### src/rtl/mem_access_unit_pkg.sv
// ---------------------------------------------------------------------------
// mem_access_pkg
//   Shared definitions for the load/store front end: access size codes,
//   position of the unsigned-load bit in the op field, response error bit
//   indices, the control FSM state type, and the request checker used when
//   a request is accepted.
// ---------------------------------------------------------------------------
package mem_access_pkg;

   // Size codes carried in op[1:0] and passed unchanged to the memory.
   typedef enum logic [1:0] {
      SZ_BYTE = 2'b00,
      SZ_HALF = 2'b01,
      SZ_ILL  = 2'b10,
      SZ_WORD = 2'b11
   } size_t;

   // op[OP_UNSIGNED] selects zero extension on loads.
   localparam logic [1:0] OP_UNSIGNED = 2'd2;

   // Bit positions inside the 2-bit response error code.
   localparam logic ERR_ALIGN = 1'b0;
   localparam logic ERR_RANGE = 1'b1;

   typedef enum logic [1:0] {
      IDLE   = 2'b00,
      ACCESS = 2'b01,
      RESP   = 2'b10
   } state_t;

   // Error code for a request: alignment/illegal size and address window.
   function automatic logic [1:0] access_err(
      input logic [31:0] addr,
      input logic [1:0]  size,
      input logic [15:0] window
   );
      logic [1:0] err;
      err = '0;
      unique case (size)
         SZ_BYTE: err[ERR_ALIGN] = 1'b0;
         SZ_HALF: err[ERR_ALIGN] = addr[0];
         SZ_ILL:  err[ERR_ALIGN] = 1'b1;
         default: err[ERR_ALIGN] = |addr[1:0];
      endcase
      err[ERR_RANGE] = (addr[31:16] != window);
      return err;
   endfunction

endpackage

### src/rtl/mem_access_unit_if.sv
// ---------------------------------------------------------------------------
// mem_access_unit_if
//   Bundles the three channels of the load/store front end:
//     req_*  : request from the memory stage (valid/ready handshake)
//     mem_*  : port to the asynchronous data memory
//     rsp_*  : response back to the pipeline (valid/ready handshake)
//   Modports:
//     slave  : the mem_access_unit itself
//     master : the surrounding pipeline + memory (request source, read data
//              source, response sink)
// ---------------------------------------------------------------------------
interface mem_access_unit_if;
   import mem_access_pkg::*;

   // request channel
   logic        req_valid;
   logic        req_ready;
   logic        req_we;
   logic [2:0]  req_op;
   logic [31:0] req_addr;
   logic [31:0] req_wdata;

   // memory port
   logic [31:0] mem_addr;
   logic [31:0] mem_wdata;
   size_t       mem_size;
   logic        mem_we;
   logic        mem_re;
   logic [31:0] mem_rdata;

   // response channel
   logic        rsp_valid;
   logic        rsp_ready;
   logic [31:0] rsp_rdata;
   logic [1:0]  rsp_err;

   modport slave (
      input  req_valid, req_we, req_op, req_addr, req_wdata,
      output req_ready,
      output mem_addr, mem_wdata, mem_size, mem_we, mem_re,
      input  mem_rdata,
      output rsp_valid, rsp_rdata, rsp_err,
      input  rsp_ready
   );

   modport master (
      output req_valid, req_we, req_op, req_addr, req_wdata,
      input  req_ready,
      input  mem_addr, mem_wdata, mem_size, mem_we, mem_re,
      output mem_rdata,
      input  rsp_valid, rsp_rdata, rsp_err,
      output rsp_ready
   );

endinterface

### src/rtl/mem_access_unit_load_align.sv
// ---------------------------------------------------------------------------
// load_align
//   Combinational load-data extraction. Picks the addressed byte or half
//   lane from the raw memory word and sign- or zero-extends it to 32 bits.
//   Ports:
//     rdata : raw 32-bit word from the memory
//     addr  : low two address bits of the access
//     op    : access op, [1:0] size code, [2] unsigned
//     data  : extended load result
// ---------------------------------------------------------------------------
module load_align
   import mem_access_pkg::*;
(
   input  logic [31:0] rdata,
   input  logic [1:0]  addr,
   input  logic [2:0]  op,
   output logic [31:0] data
);

   logic [7:0]  byte_lane;
   logic [15:0] half_lane;
   logic        sign_ext;

   always_comb begin
      byte_lane = rdata[7:0];
      half_lane = rdata[15:0];
      sign_ext  = ~op[OP_UNSIGNED];
      data      = rdata;

      unique case (addr)
         2'd0: byte_lane = rdata[7:0];
         2'd1: byte_lane = rdata[15:8];
         2'd2: byte_lane = rdata[23:16];
         2'd3: byte_lane = rdata[31:24];
      endcase

      if (addr[1]) begin
         half_lane = rdata[31:16];
      end

      unique case (op[1:0])
         SZ_BYTE: data = {{24{sign_ext & byte_lane[7]}}, byte_lane};
         SZ_HALF: data = {{16{sign_ext & half_lane[15]}}, half_lane};
         default: data = rdata;
      endcase
   end

endmodule

### src/rtl/mem_access_unit.sv
// ---------------------------------------------------------------------------
// mem_access_unit
//   Load/store front end between the memory stage and the asynchronous data
//   memory. Takes one request at a time, checks alignment and the address
//   window, drives the memory port for exactly one cycle, and returns the
//   extended load data (or an error code) on a held response channel.
//   Byte-lane replication and write-enable decode are left to the memory.
//   Parameters:
//     MEM_ADDR : required value of req_addr[31:16] for a legal access
//   Ports:
//     clock    : single clock, rising edge
//     reset_n  : asynchronous active-low reset
//     bus      : request / memory / response channels (slave side)
// ---------------------------------------------------------------------------
module mem_access_unit
   import mem_access_pkg::*;
#(
   parameter logic [15:0] MEM_ADDR = 16'h1000
) (
   input  logic             clock,
   input  logic             reset_n,
   mem_access_unit_if.slave bus
);

   state_t      state;
   state_t      state_next;
   logic        accept;
   logic [1:0]  req_err;
   logic        uns_q;
   logic [31:0] load_data;

   assign accept  = bus.req_valid & bus.req_ready;
   assign req_err = access_err(bus.req_addr, bus.req_op[1:0], MEM_ADDR);

   // ------------------------------------------------------------------
   // Control FSM
   // ------------------------------------------------------------------
   always_ff @(posedge clock or negedge reset_n) begin
      if (!reset_n) begin
         state <= IDLE;
      end else begin
         state <= state_next;
      end
   end

   always_comb begin
      state_next = state;
      unique case (state)
         IDLE: begin
            if (accept) begin
               // A rejected request skips the memory and answers at once.
               state_next = (req_err != '0) ? RESP : ACCESS;
            end
         end
         ACCESS: state_next = RESP;
         RESP: begin
            if (bus.rsp_ready) begin
               state_next = IDLE;
            end
         end
         default: state_next = IDLE;
      endcase
   end

   // ------------------------------------------------------------------
   // Load data extraction from the memory word being read this cycle.
   // mem_size still holds the latched size during ACCESS.
   // ------------------------------------------------------------------
   load_align u_load_align (
      .rdata (bus.mem_rdata),
      .addr  (bus.mem_addr[1:0]),
      .op    ({uns_q, bus.mem_size}),
      .data  (load_data)
   );

   // ------------------------------------------------------------------
   // Registered outputs. req_ready/rsp_valid are registered from the next
   // state so req_ready stays low through reset and only rises at the
   // first edge after release. mem_we/mem_re are set on acceptance and
   // cleared unconditionally one edge later, giving a one-cycle strobe
   // that the asynchronous reset can kill before the store commits.
   // ------------------------------------------------------------------
   always_ff @(posedge clock or negedge reset_n) begin
      if (!reset_n) begin
         bus.req_ready <= 1'b0;
         bus.rsp_valid <= 1'b0;
         bus.rsp_rdata <= '0;
         bus.rsp_err   <= '0;
         bus.mem_addr  <= '0;
         bus.mem_wdata <= '0;
         bus.mem_size  <= SZ_BYTE;
         bus.mem_we    <= 1'b0;
         bus.mem_re    <= 1'b0;
         uns_q         <= 1'b0;
      end else begin
         bus.req_ready <= (state_next == IDLE);
         bus.rsp_valid <= (state_next == RESP);
         bus.mem_we    <= 1'b0;
         bus.mem_re    <= 1'b0;

         if ((state == IDLE) && accept) begin
            if (req_err == '0) begin
               bus.mem_addr  <= bus.req_addr;
               bus.mem_wdata <= bus.req_wdata;
               bus.mem_size  <= size_t'(bus.req_op[1:0]);
               bus.mem_we    <= bus.req_we;
               bus.mem_re    <= ~bus.req_we;
               uns_q         <= bus.req_op[OP_UNSIGNED];
            end else begin
               bus.rsp_rdata <= '0;
               bus.rsp_err   <= req_err;
            end
         end

         if (state == ACCESS) begin
            bus.rsp_rdata <= bus.mem_re ? load_data : '0;
            bus.rsp_err   <= '0;
         end
      end
   end

endmodule

### src/flat_wrapper.sv
// flat-port wrapper written by rule: the top's interface ports become plain ports
module mem_access_unit_flat import mem_access_pkg::*;
#(
   parameter logic [15:0] MEM_ADDR = 16'h1000
)
  (clock, reset_n, bus_req_valid, bus_req_we, bus_req_op, bus_req_addr, bus_req_wdata, bus_req_ready, bus_mem_addr, bus_mem_wdata, bus_mem_size, bus_mem_we, bus_mem_re, bus_mem_rdata, bus_rsp_valid, bus_rsp_rdata, bus_rsp_err, bus_rsp_ready);
  mem_access_unit_if bus_i ();
  input  logic clock;
  input  logic reset_n;
  input wire logic [$bits(bus_i.req_valid)-1:0] bus_req_valid;
  input wire logic [$bits(bus_i.req_we)-1:0] bus_req_we;
  input wire logic [$bits(bus_i.req_op)-1:0] bus_req_op;
  input wire logic [$bits(bus_i.req_addr)-1:0] bus_req_addr;
  input wire logic [$bits(bus_i.req_wdata)-1:0] bus_req_wdata;
  output wire logic [$bits(bus_i.req_ready)-1:0] bus_req_ready;
  output wire logic [$bits(bus_i.mem_addr)-1:0] bus_mem_addr;
  output wire logic [$bits(bus_i.mem_wdata)-1:0] bus_mem_wdata;
  output wire logic [$bits(bus_i.mem_size)-1:0] bus_mem_size;
  output wire logic [$bits(bus_i.mem_we)-1:0] bus_mem_we;
  output wire logic [$bits(bus_i.mem_re)-1:0] bus_mem_re;
  input wire logic [$bits(bus_i.mem_rdata)-1:0] bus_mem_rdata;
  output wire logic [$bits(bus_i.rsp_valid)-1:0] bus_rsp_valid;
  output wire logic [$bits(bus_i.rsp_rdata)-1:0] bus_rsp_rdata;
  output wire logic [$bits(bus_i.rsp_err)-1:0] bus_rsp_err;
  input wire logic [$bits(bus_i.rsp_ready)-1:0] bus_rsp_ready;
  assign bus_i.req_valid = bus_req_valid;
  assign bus_i.req_we = bus_req_we;
  assign bus_i.req_op = bus_req_op;
  assign bus_i.req_addr = bus_req_addr;
  assign bus_i.req_wdata = bus_req_wdata;
  assign bus_req_ready = bus_i.req_ready;
  assign bus_mem_addr = bus_i.mem_addr;
  assign bus_mem_wdata = bus_i.mem_wdata;
  assign bus_mem_size = bus_i.mem_size;
  assign bus_mem_we = bus_i.mem_we;
  assign bus_mem_re = bus_i.mem_re;
  assign bus_i.mem_rdata = bus_mem_rdata;
  assign bus_rsp_valid = bus_i.rsp_valid;
  assign bus_rsp_rdata = bus_i.rsp_rdata;
  assign bus_rsp_err = bus_i.rsp_err;
  assign bus_i.rsp_ready = bus_rsp_ready;
  mem_access_unit #(.MEM_ADDR(MEM_ADDR)) u_core (.clock(clock), .reset_n(reset_n), .bus(bus_i));
endmodule
### config.mk
export PLATFORM = ihp-sg13g2
export DESIGN_NAME = mem_access_unit_flat
export DESIGN_NICKNAME = d
export VERILOG_FILES = /design/src/rtl/mem_access_unit_pkg.sv /design/src/rtl/mem_access_unit_if.sv /design/src/rtl/mem_access_unit_load_align.sv /design/src/rtl/mem_access_unit.sv /design/src/flat_wrapper.sv
export SDC_FILE = /design/constraint.sdc
export NUM_CORES = 1
export LEC_CHECK = 0
export ABC_AREA = 1
export BUFFER_PORTS_ARGS = -buffer_cell sg13g2_buf_2
export CAP_MARGIN = 25
export CORE_ASPECT_RATIO = 1.25
export CORE_UTILIZATION = 46
export DETAILED_ROUTE_END_ITERATION = 10
export PLACE_DENSITY = 0.79
export SYNTH_ARGS = -nofsm -noshare
export SYNTH_HDL_FRONTEND = slang
export SYNTH_SLANG_ARGS = --single-unit
### constraint.sdc
create_clock -name clock -period 0.86 [get_ports clock]
set_input_delay 0.129 -clock clock [delete_from_list [all_inputs] [get_ports clock]]
set_output_delay 0.129 -clock clock [all_outputs]
set_load 0.01 [all_outputs]
==> results of run 1 <==
## synth_stat cells
library cell	count
a21oi_1	8
a21oi_2	1
a22oi_1	2
and2_1	1
buf_1	6
buf_16	6
buf_2	8
buf_4	12
buf_8	2
dfrbpq_1	106
inv_1	67
inv_2	3
nand2_1	165
nand2_2	5
nand2b_1	15
nand3_1	64
nand3b_1	2
nor2_1	19
nor2_2	1
nor2b_1	17
nor3_1	1
nor3_2	2
o21ai_1	66
## registers in the layout, summed over array words and instances, names as in the netlist
register,count
u_core.bus.rsp_err,2
u_core.bus.rsp_rdata,32
u_core.bus.mem_re,1
u_core.uns_q,1
u_core.state,1
u_core.bus.mem_we,1
u_core.bus.mem_size,2
u_core.bus.rsp_valid,1
u_core.bus.req_ready,1
u_core.bus.mem_addr,32
u_core.bus.mem_wdata,32
## per-layer routing
layer | wire length [um] | part of all wire [%] | track usage (%)
Metal5 | 0 | 0 | 0
Metal4 | 1290 | 5.0 | 0.220
Metal3 | 10800 | 42 | 15.9
Metal2 | 13600 | 53 | 27.4
## layout make-up
cell class                 count  area (sq um)
timing repair buffer         363          4410
inverter                      70           392
sequential                   106          5200
clock buffer                  26           815
multi-input combinational    369          3160
clock inverter                 6          32.7
fill                         818          5550
## power by group
part           total, mW  internal [mW]  switching, mW
clock               4.37           2.92           1.45
combinational       1.23          0.674          0.560
sequential          6.82           6.79         0.0332
total               12.4           10.4           2.04
## through the flow
stage	hold slack [ps]	setup WS [ps]	std cells	power, mW	setup TNS [ps]
after floorplan	185	-107	579	7.22	-6890
after global placement	257	-357	868	7.82	-29860
after detailed placement	255	-526	870	7.85	-33900
after CTS	0.458	-302	928	12.3	-24430
after global routing	-0.991	-421	940	12.8	-30670
final	12.4	-307	940	12.4	-21370
## repair_timing
action	in CTS	in global routing
pin swaps	12	68
endpoints found under the hold margin	24	1
gates resized for setup	50	61
endpoints found under the setup margin	108	109
setup buffers	3	13
hold buffers	23	1
## final timing paths
kind / startpoint / endpoint / slack [ps]
hold / removal: bus_req_wdata[20] / u_core.bus.mem_wdata[20] / 10
setup reg to reg: u_core.bus.req_ready / u_core.bus.mem_wdata[6] / -310
max in group asynchronous: reset_n / u_core.bus.mem_wdata[27] / 420
hold reg to reg: u_core.bus.mem_addr[31] / u_core.bus.mem_addr[31] / 270
min in group asynchronous: reset_n / u_core.bus.mem_addr[25] / 190
setup / recovery: u_core.bus.req_ready / u_core.bus.mem_wdata[6] / -310
## tightest hold or removal path, delay by kind of cell
kind            cells  cell delay, ps
buf+inv             2              90
compound gates      1              50
## cells by family (layout without fill, tap and decap cells)
| logic type | after synthesis | in the layout | share of synthesized area (%) |
|---|---|---|---|
| simple gates | 292 | 292 | 25.4 |
| compound gates | 77 | 77 | 7.65 |
| flops | 106 | 106 | 56.2 |
| buf+inv | 104 | 465 | 10.8 |
==> impl_metrics.csv, run 1 <==
group,metric,value,unit
run_status,status,"finished, violations left",
run_status,violations,"max-fanout violations, negative setup slack",
yosys,synth_cell_types,23,
setup_path,crit_slowest_cell,"dfrbpq_2",
setup_path,crit_family,"simple AND/OR/NAND/NOR gates",
yosys,yosysTopAreaCellShare,56.2,%
setup_path,critical_path.cell_chain,"nand2_2, nor3_2, nor2b_2, nand2_2, buf_8, buf_1, buf_8, buf_8, o21ai_1",
cells_and_area,antennaDiodeCount,0,
setup_path,cp_num_buf_inv,4,
global_route,grt_overflow,0,
die,die_h,193,um
yosys,syn_inst,579,
yosys,synthesis.area,9240,sq um
cells_and_area,area_growth,51.6,%
global_route,grt_pass1_wl,36.9,mm
power_and_ir_drop,power_density,886,nW/um^2
global_route,antenna_found_initial,0,
die,start_util,47.3,%
timing,finalCritPeriodShare,136,%
timing,finalClockSkew,8.40,ps
setup_path,cp.depth,9,
yosys,avgSynthCellArea,16.0,sq um
cells_and_area,nNetsFinal,1031,
setup_path,cp_max_fo,4,
setup_path,worst_setup_path_start_kind,"register",
min_path,worstHoldPathCells,3,
setup_path,cp_common_cell,"buf_8",
timing,setup_violations,106,
timing,fmax,857,MHz
cts,cts_tree,"done",
route,via_count,5195,
setup_path,cpPeakStageDelay,190,ps
cts,clockRootBuffer,"buf_8",
route,drc_errors,0,
timing,slew_violations,0,
setup_path,cp.required,1020,ps
yosys,ys_top_cells_by_area,"dfrbpq_1 (56%), nand2_1 (13%), o21ai_1 (6.5%)",
yosys,synth_seq_cells,106,
cells_and_area,final_common_cell,"buf_2",
route,wl_per_cell,27.3,um
yosys,synth.largest_area_cell,"dfrbpq_1",
cells_and_area,drive_above_1_share,37.3,%
cells_and_area,fin_util,71.6,%
die,pin_count,208,
power_and_ir_drop,vdd_drop_max,21.0,mV
cts,insertion_delay,300,ps
timing,hold_viol,0,
route,drt_wl_total,25.6,mm
route,drt_iter0_drc,430,
timing,drv_fanout,1,
die,nWellTaps,0,
global_route,track_usage,10.5,%
yosys,synth_warnings,1,
min_path,min-delay-path-class,"primary input to register",
die,dieArea,31300,sq um
placed_design,portBuffers,207,
cts,clk_path_buf_depth,2,
setup_path,reg2reg_depth,9,
cts,numCtsBuffers,17,
setup_path,worst-setup-path-type,"register to register",
cts,clock_sinks,106,
placed_design,placed_area,11700,sq um
route,ant_nets,0,
global_route,grt_pass1_vias,5039,
cts,htree_levels,4,
timing,worst_pin_slew,194,ps
timing,layout_setup_ws,-307,ps
cells_and_area,design_area,14000,sq um
cells_and_area,final_cell_mix,"buf_2 (239), nand2_1 (139), dfrbpq_1 (101)",
timing,slew_headroom,92.2,%
global_route,grt_start_max_net_pins,17,
timing,min_period,1170,ps
flow_run,maxCapViolations,0,
route,viasPerCell,5.53,
setup_path,crit_arrival,1320,ps
timing,rsz0062_at_grt,"yes",
yosys,synth_nets,683,
yosys,seq_area_frac_synth,56.2,%
die,coreArea,19600,sq um
setup_path,end_kind,"register",
placed_design,place_congestion,0.616,
die,rows,41,
route,dr.pass1.iters,5,
power_and_ir_drop,leakage,490,nW
cts,path_clk_slew,30,ps
placed_design,hpwlAfterDp,18.7,mm
die,dieWidth,162,um
No activity file was read; power rests on OpenSTA's default activity.
==> run 2, diff against run 1 <==
--- a/config.mk
+++ b/config.mk
@@ -12,6 +12,7 @@
 export CORE_UTILIZATION = 46
 export DETAILED_ROUTE_END_ITERATION = 10
 export PLACE_DENSITY = 0.79
+export SETUP_SLACK_MARGIN = 0.5
 export SYNTH_ARGS = -nofsm -noshare
 export SYNTH_HDL_FRONTEND = slang
 export SYNTH_SLANG_ARGS = --single-unit
==> run 2 against run 1 <==
The run ends with negative hold slack, max-fanout violations, negative setup slack unresolved. Clock skew shrank 0.52 ps. Non-clock buffer count grew 78. Sequential power is essentially flat. Setup slack gained 34 ps. Via count grew 5.7%. Worst hold slack lost 43 ps.
==> impl_metrics.csv, run 2 (synthesized netlist as in run 1, its figures left out) <==
group,metric,value,unit
cells_and_area,largestRegisters,"u_core.bus.mem_addr x32, u_core.bus.mem_wdata x32, u_core.bus.rsp_rdata x32",
cts,clock_sinks,106,
timing,min_period,1130,ps
run_status,violations,"negative hold slack, max-fanout violations, negative setup slack",
route,ant_nets,0,
cells_and_area,multiInputGateArea,3160,sq um
power_and_ir_drop,vdd_drop_max,19.7,mV
cts,path_clk_slew,30,ps
min_path,worstHoldPathCells,2,
cells_and_area,fillers,724,
die,start_util,47.3,%
die,rows,41,
timing,layout_setup_ws,-272,ps
placed_design,place_congestion,0.604,
cts,clockRootBuffer,"buf_8",
route,drc_errors,0,
cells_and_area,final_common_cell,"buf_2",
setup_path,reg2reg_slack,-270,ps
min_path,hold_end,"u_core.bus.mem_re",
route,dr_wl_metal3,11.3,mm
run_status,status,"finished, violations left",
cells_and_area,seq_area,5290,sq um
cells_and_area,antennaDiodeCount,0,
setup_path,cp.required,1000,ps
route,viasPerCell,5.40,
cts,insertion_delay,300,ps
route,metal2_length,14.9,mm
cells_and_area,drive_above_1_share,38.6,%
route,via_count,5491,
cts,htree_levels,4,
setup_path,reg2reg_to,"u_core.bus.mem_wdata[12]",
timing,drv_fanout,1,
global_route,grt_start_max_net_pins,17,
power_and_ir_drop,power_density,825,nW/um^2
min_path,min-delay-start,"bus_req_we",
setup_path,cp_max_fo,7,
route,wl_per_cell,26.7,um
route,drt_iter0_drc,428,
min_path,min-delay-path-class,"primary input to register",
die,dieWidth,162,um
route,dr.pass1.iters,6,
global_route,grt_overflow,0,
die,die_h,193,um
route,route.metal4.wl,1.05,mm
placed_design,portBuffers,207,
timing,hold_viol,1,
timing,fin_hold_ws,-30.4,ps
timing,slew_violations,0,
die,nWellTaps,0,
timing,rsz0062_at_grt,"yes",
setup_path,worst_setup_path_start_kind,"register",
timing,setup_violations,106,
die,coreArea,19600,sq um
die,pin_count,208,
flow_run,maxCapViolations,0,
setup_path,reg2reg_depth,8,
cells_and_area,final_cell_mix,"buf_2 (177), buf_1 (168), nand2_1 (148)",
global_route,grt_pass1_wl,37.0,mm
route,drt_wl_total,27.2,mm
timing,fmax,883,MHz
die,dieArea,31300,sq um
setup_path,r2r_start,"u_core.bus.req_ready",
placed_design,hpwlAfterDp,18.7,mm
cts,clk_path_buf_depth,2,
cts,cts_tree,"done",
cells_and_area,nNetsFinal,1109,
timing,final.setup.tns,-19720,ps
setup_path,worst-setup-path-type,"register to register",
timing,worst_pin_slew,211,ps
timing,slew_headroom,91.6,%
power_and_ir_drop,p_total,12.5,mW
timing,finalCritPeriodShare,132,%
global_route,grt_pass1_vias,5342,
cts,numCtsBuffers,17,
global_route,track_usage,10.5,%
setup_path,end_kind,"register",
setup_path,crit_arrival,1270,ps
cells_and_area,area_growth,64.2,%
global_route,antenna_found_initial,0,
timing,finalClockSkew,7.88,ps
power_and_ir_drop,leakage,454,nW
run 2: what timing repair did:
item | in CTS | in global routing
endpoints found under the hold margin | 22 | 16
setup buffers | 73 | 36
pin swaps | 41 | 26
gates resized for setup | 112 | 96
endpoints found under the setup margin | 241 | 210
run 2: through the flow:
| step | worst slack [ps] | instances | util (%) | instance area [sq um] | hold slack, ps |
|---|---|---|---|---|---|
| detailed placement | -401 | 877 | 60.3 | 11800 | 261 |
| CTS | -251 | 981 | 72.0 | 14100 | -41.9 |
| finish | -272 | 1017 | 77.6 | 15200 | -30.4 |
| floorplan | -107 | 579 | - | 9410 | 185 |
| global route | -363 | 1017 | 77.6 | 15200 | -36.0 |
| global placement | -361 | 877 | 60.3 | 11800 | 262 |
run 2: critical path, stage by stage, from the launching register on:
cell and delay, ps:
dfrbpq_2 190, nand2_2 40, nor3_2 130, nor2b_2 150, nand2_2 70, buf_8 100, buf_16 80, buf_16 70
o21ai_1 140
run 2: how the worst max path moves through the flow:
stage	startpoint	endpoint	slack (ps)
after global placement	bus_req_op[0]	u_core.bus.rsp_rdata[10]	-360
after CTS	u_core.bus.req_ready	u_core.bus.mem_addr[0]	-250
final	u_core.bus.req_ready	u_core.bus.mem_wdata[12]	-270
after global routing	u_core.bus.req_ready	u_core.bus.mem_wdata[7]	-360
after floorplan	u_core.bus.req_ready	u_core.bus.mem_addr[10]	-110
after detailed placement	bus_req_addr[22]	u_core.bus.mem_addr[14]	-400
run 2: cell type report:
| cell class | instances | share of cell area [%] |
|---|---|---|
| multi-input combinational | 369 | 20.8 |
| inverter | 70 | 2.77 |
| clock buffer | 25 | 5.32 |
| clock inverter | 6 | 0.215 |
| timing repair buffer | 441 | 36.0 |
| sequential | 106 | 34.8 |
run 2: metal layers:
layer	up-vias	track usage (%)	share of wire [%]
Metal5	-	0	0
Metal4	0	0.264	3.9
Metal3	227	16.1	41
Metal2	2487	27.1	55
Metal1	2777	-	-
run 2: where the power goes:
group,internal (mW),switching (mW)
Combinational,0.695,0.570
Clock,2.91,1.50
Sequential,6.81,0.0347
Total,10.4,2.11
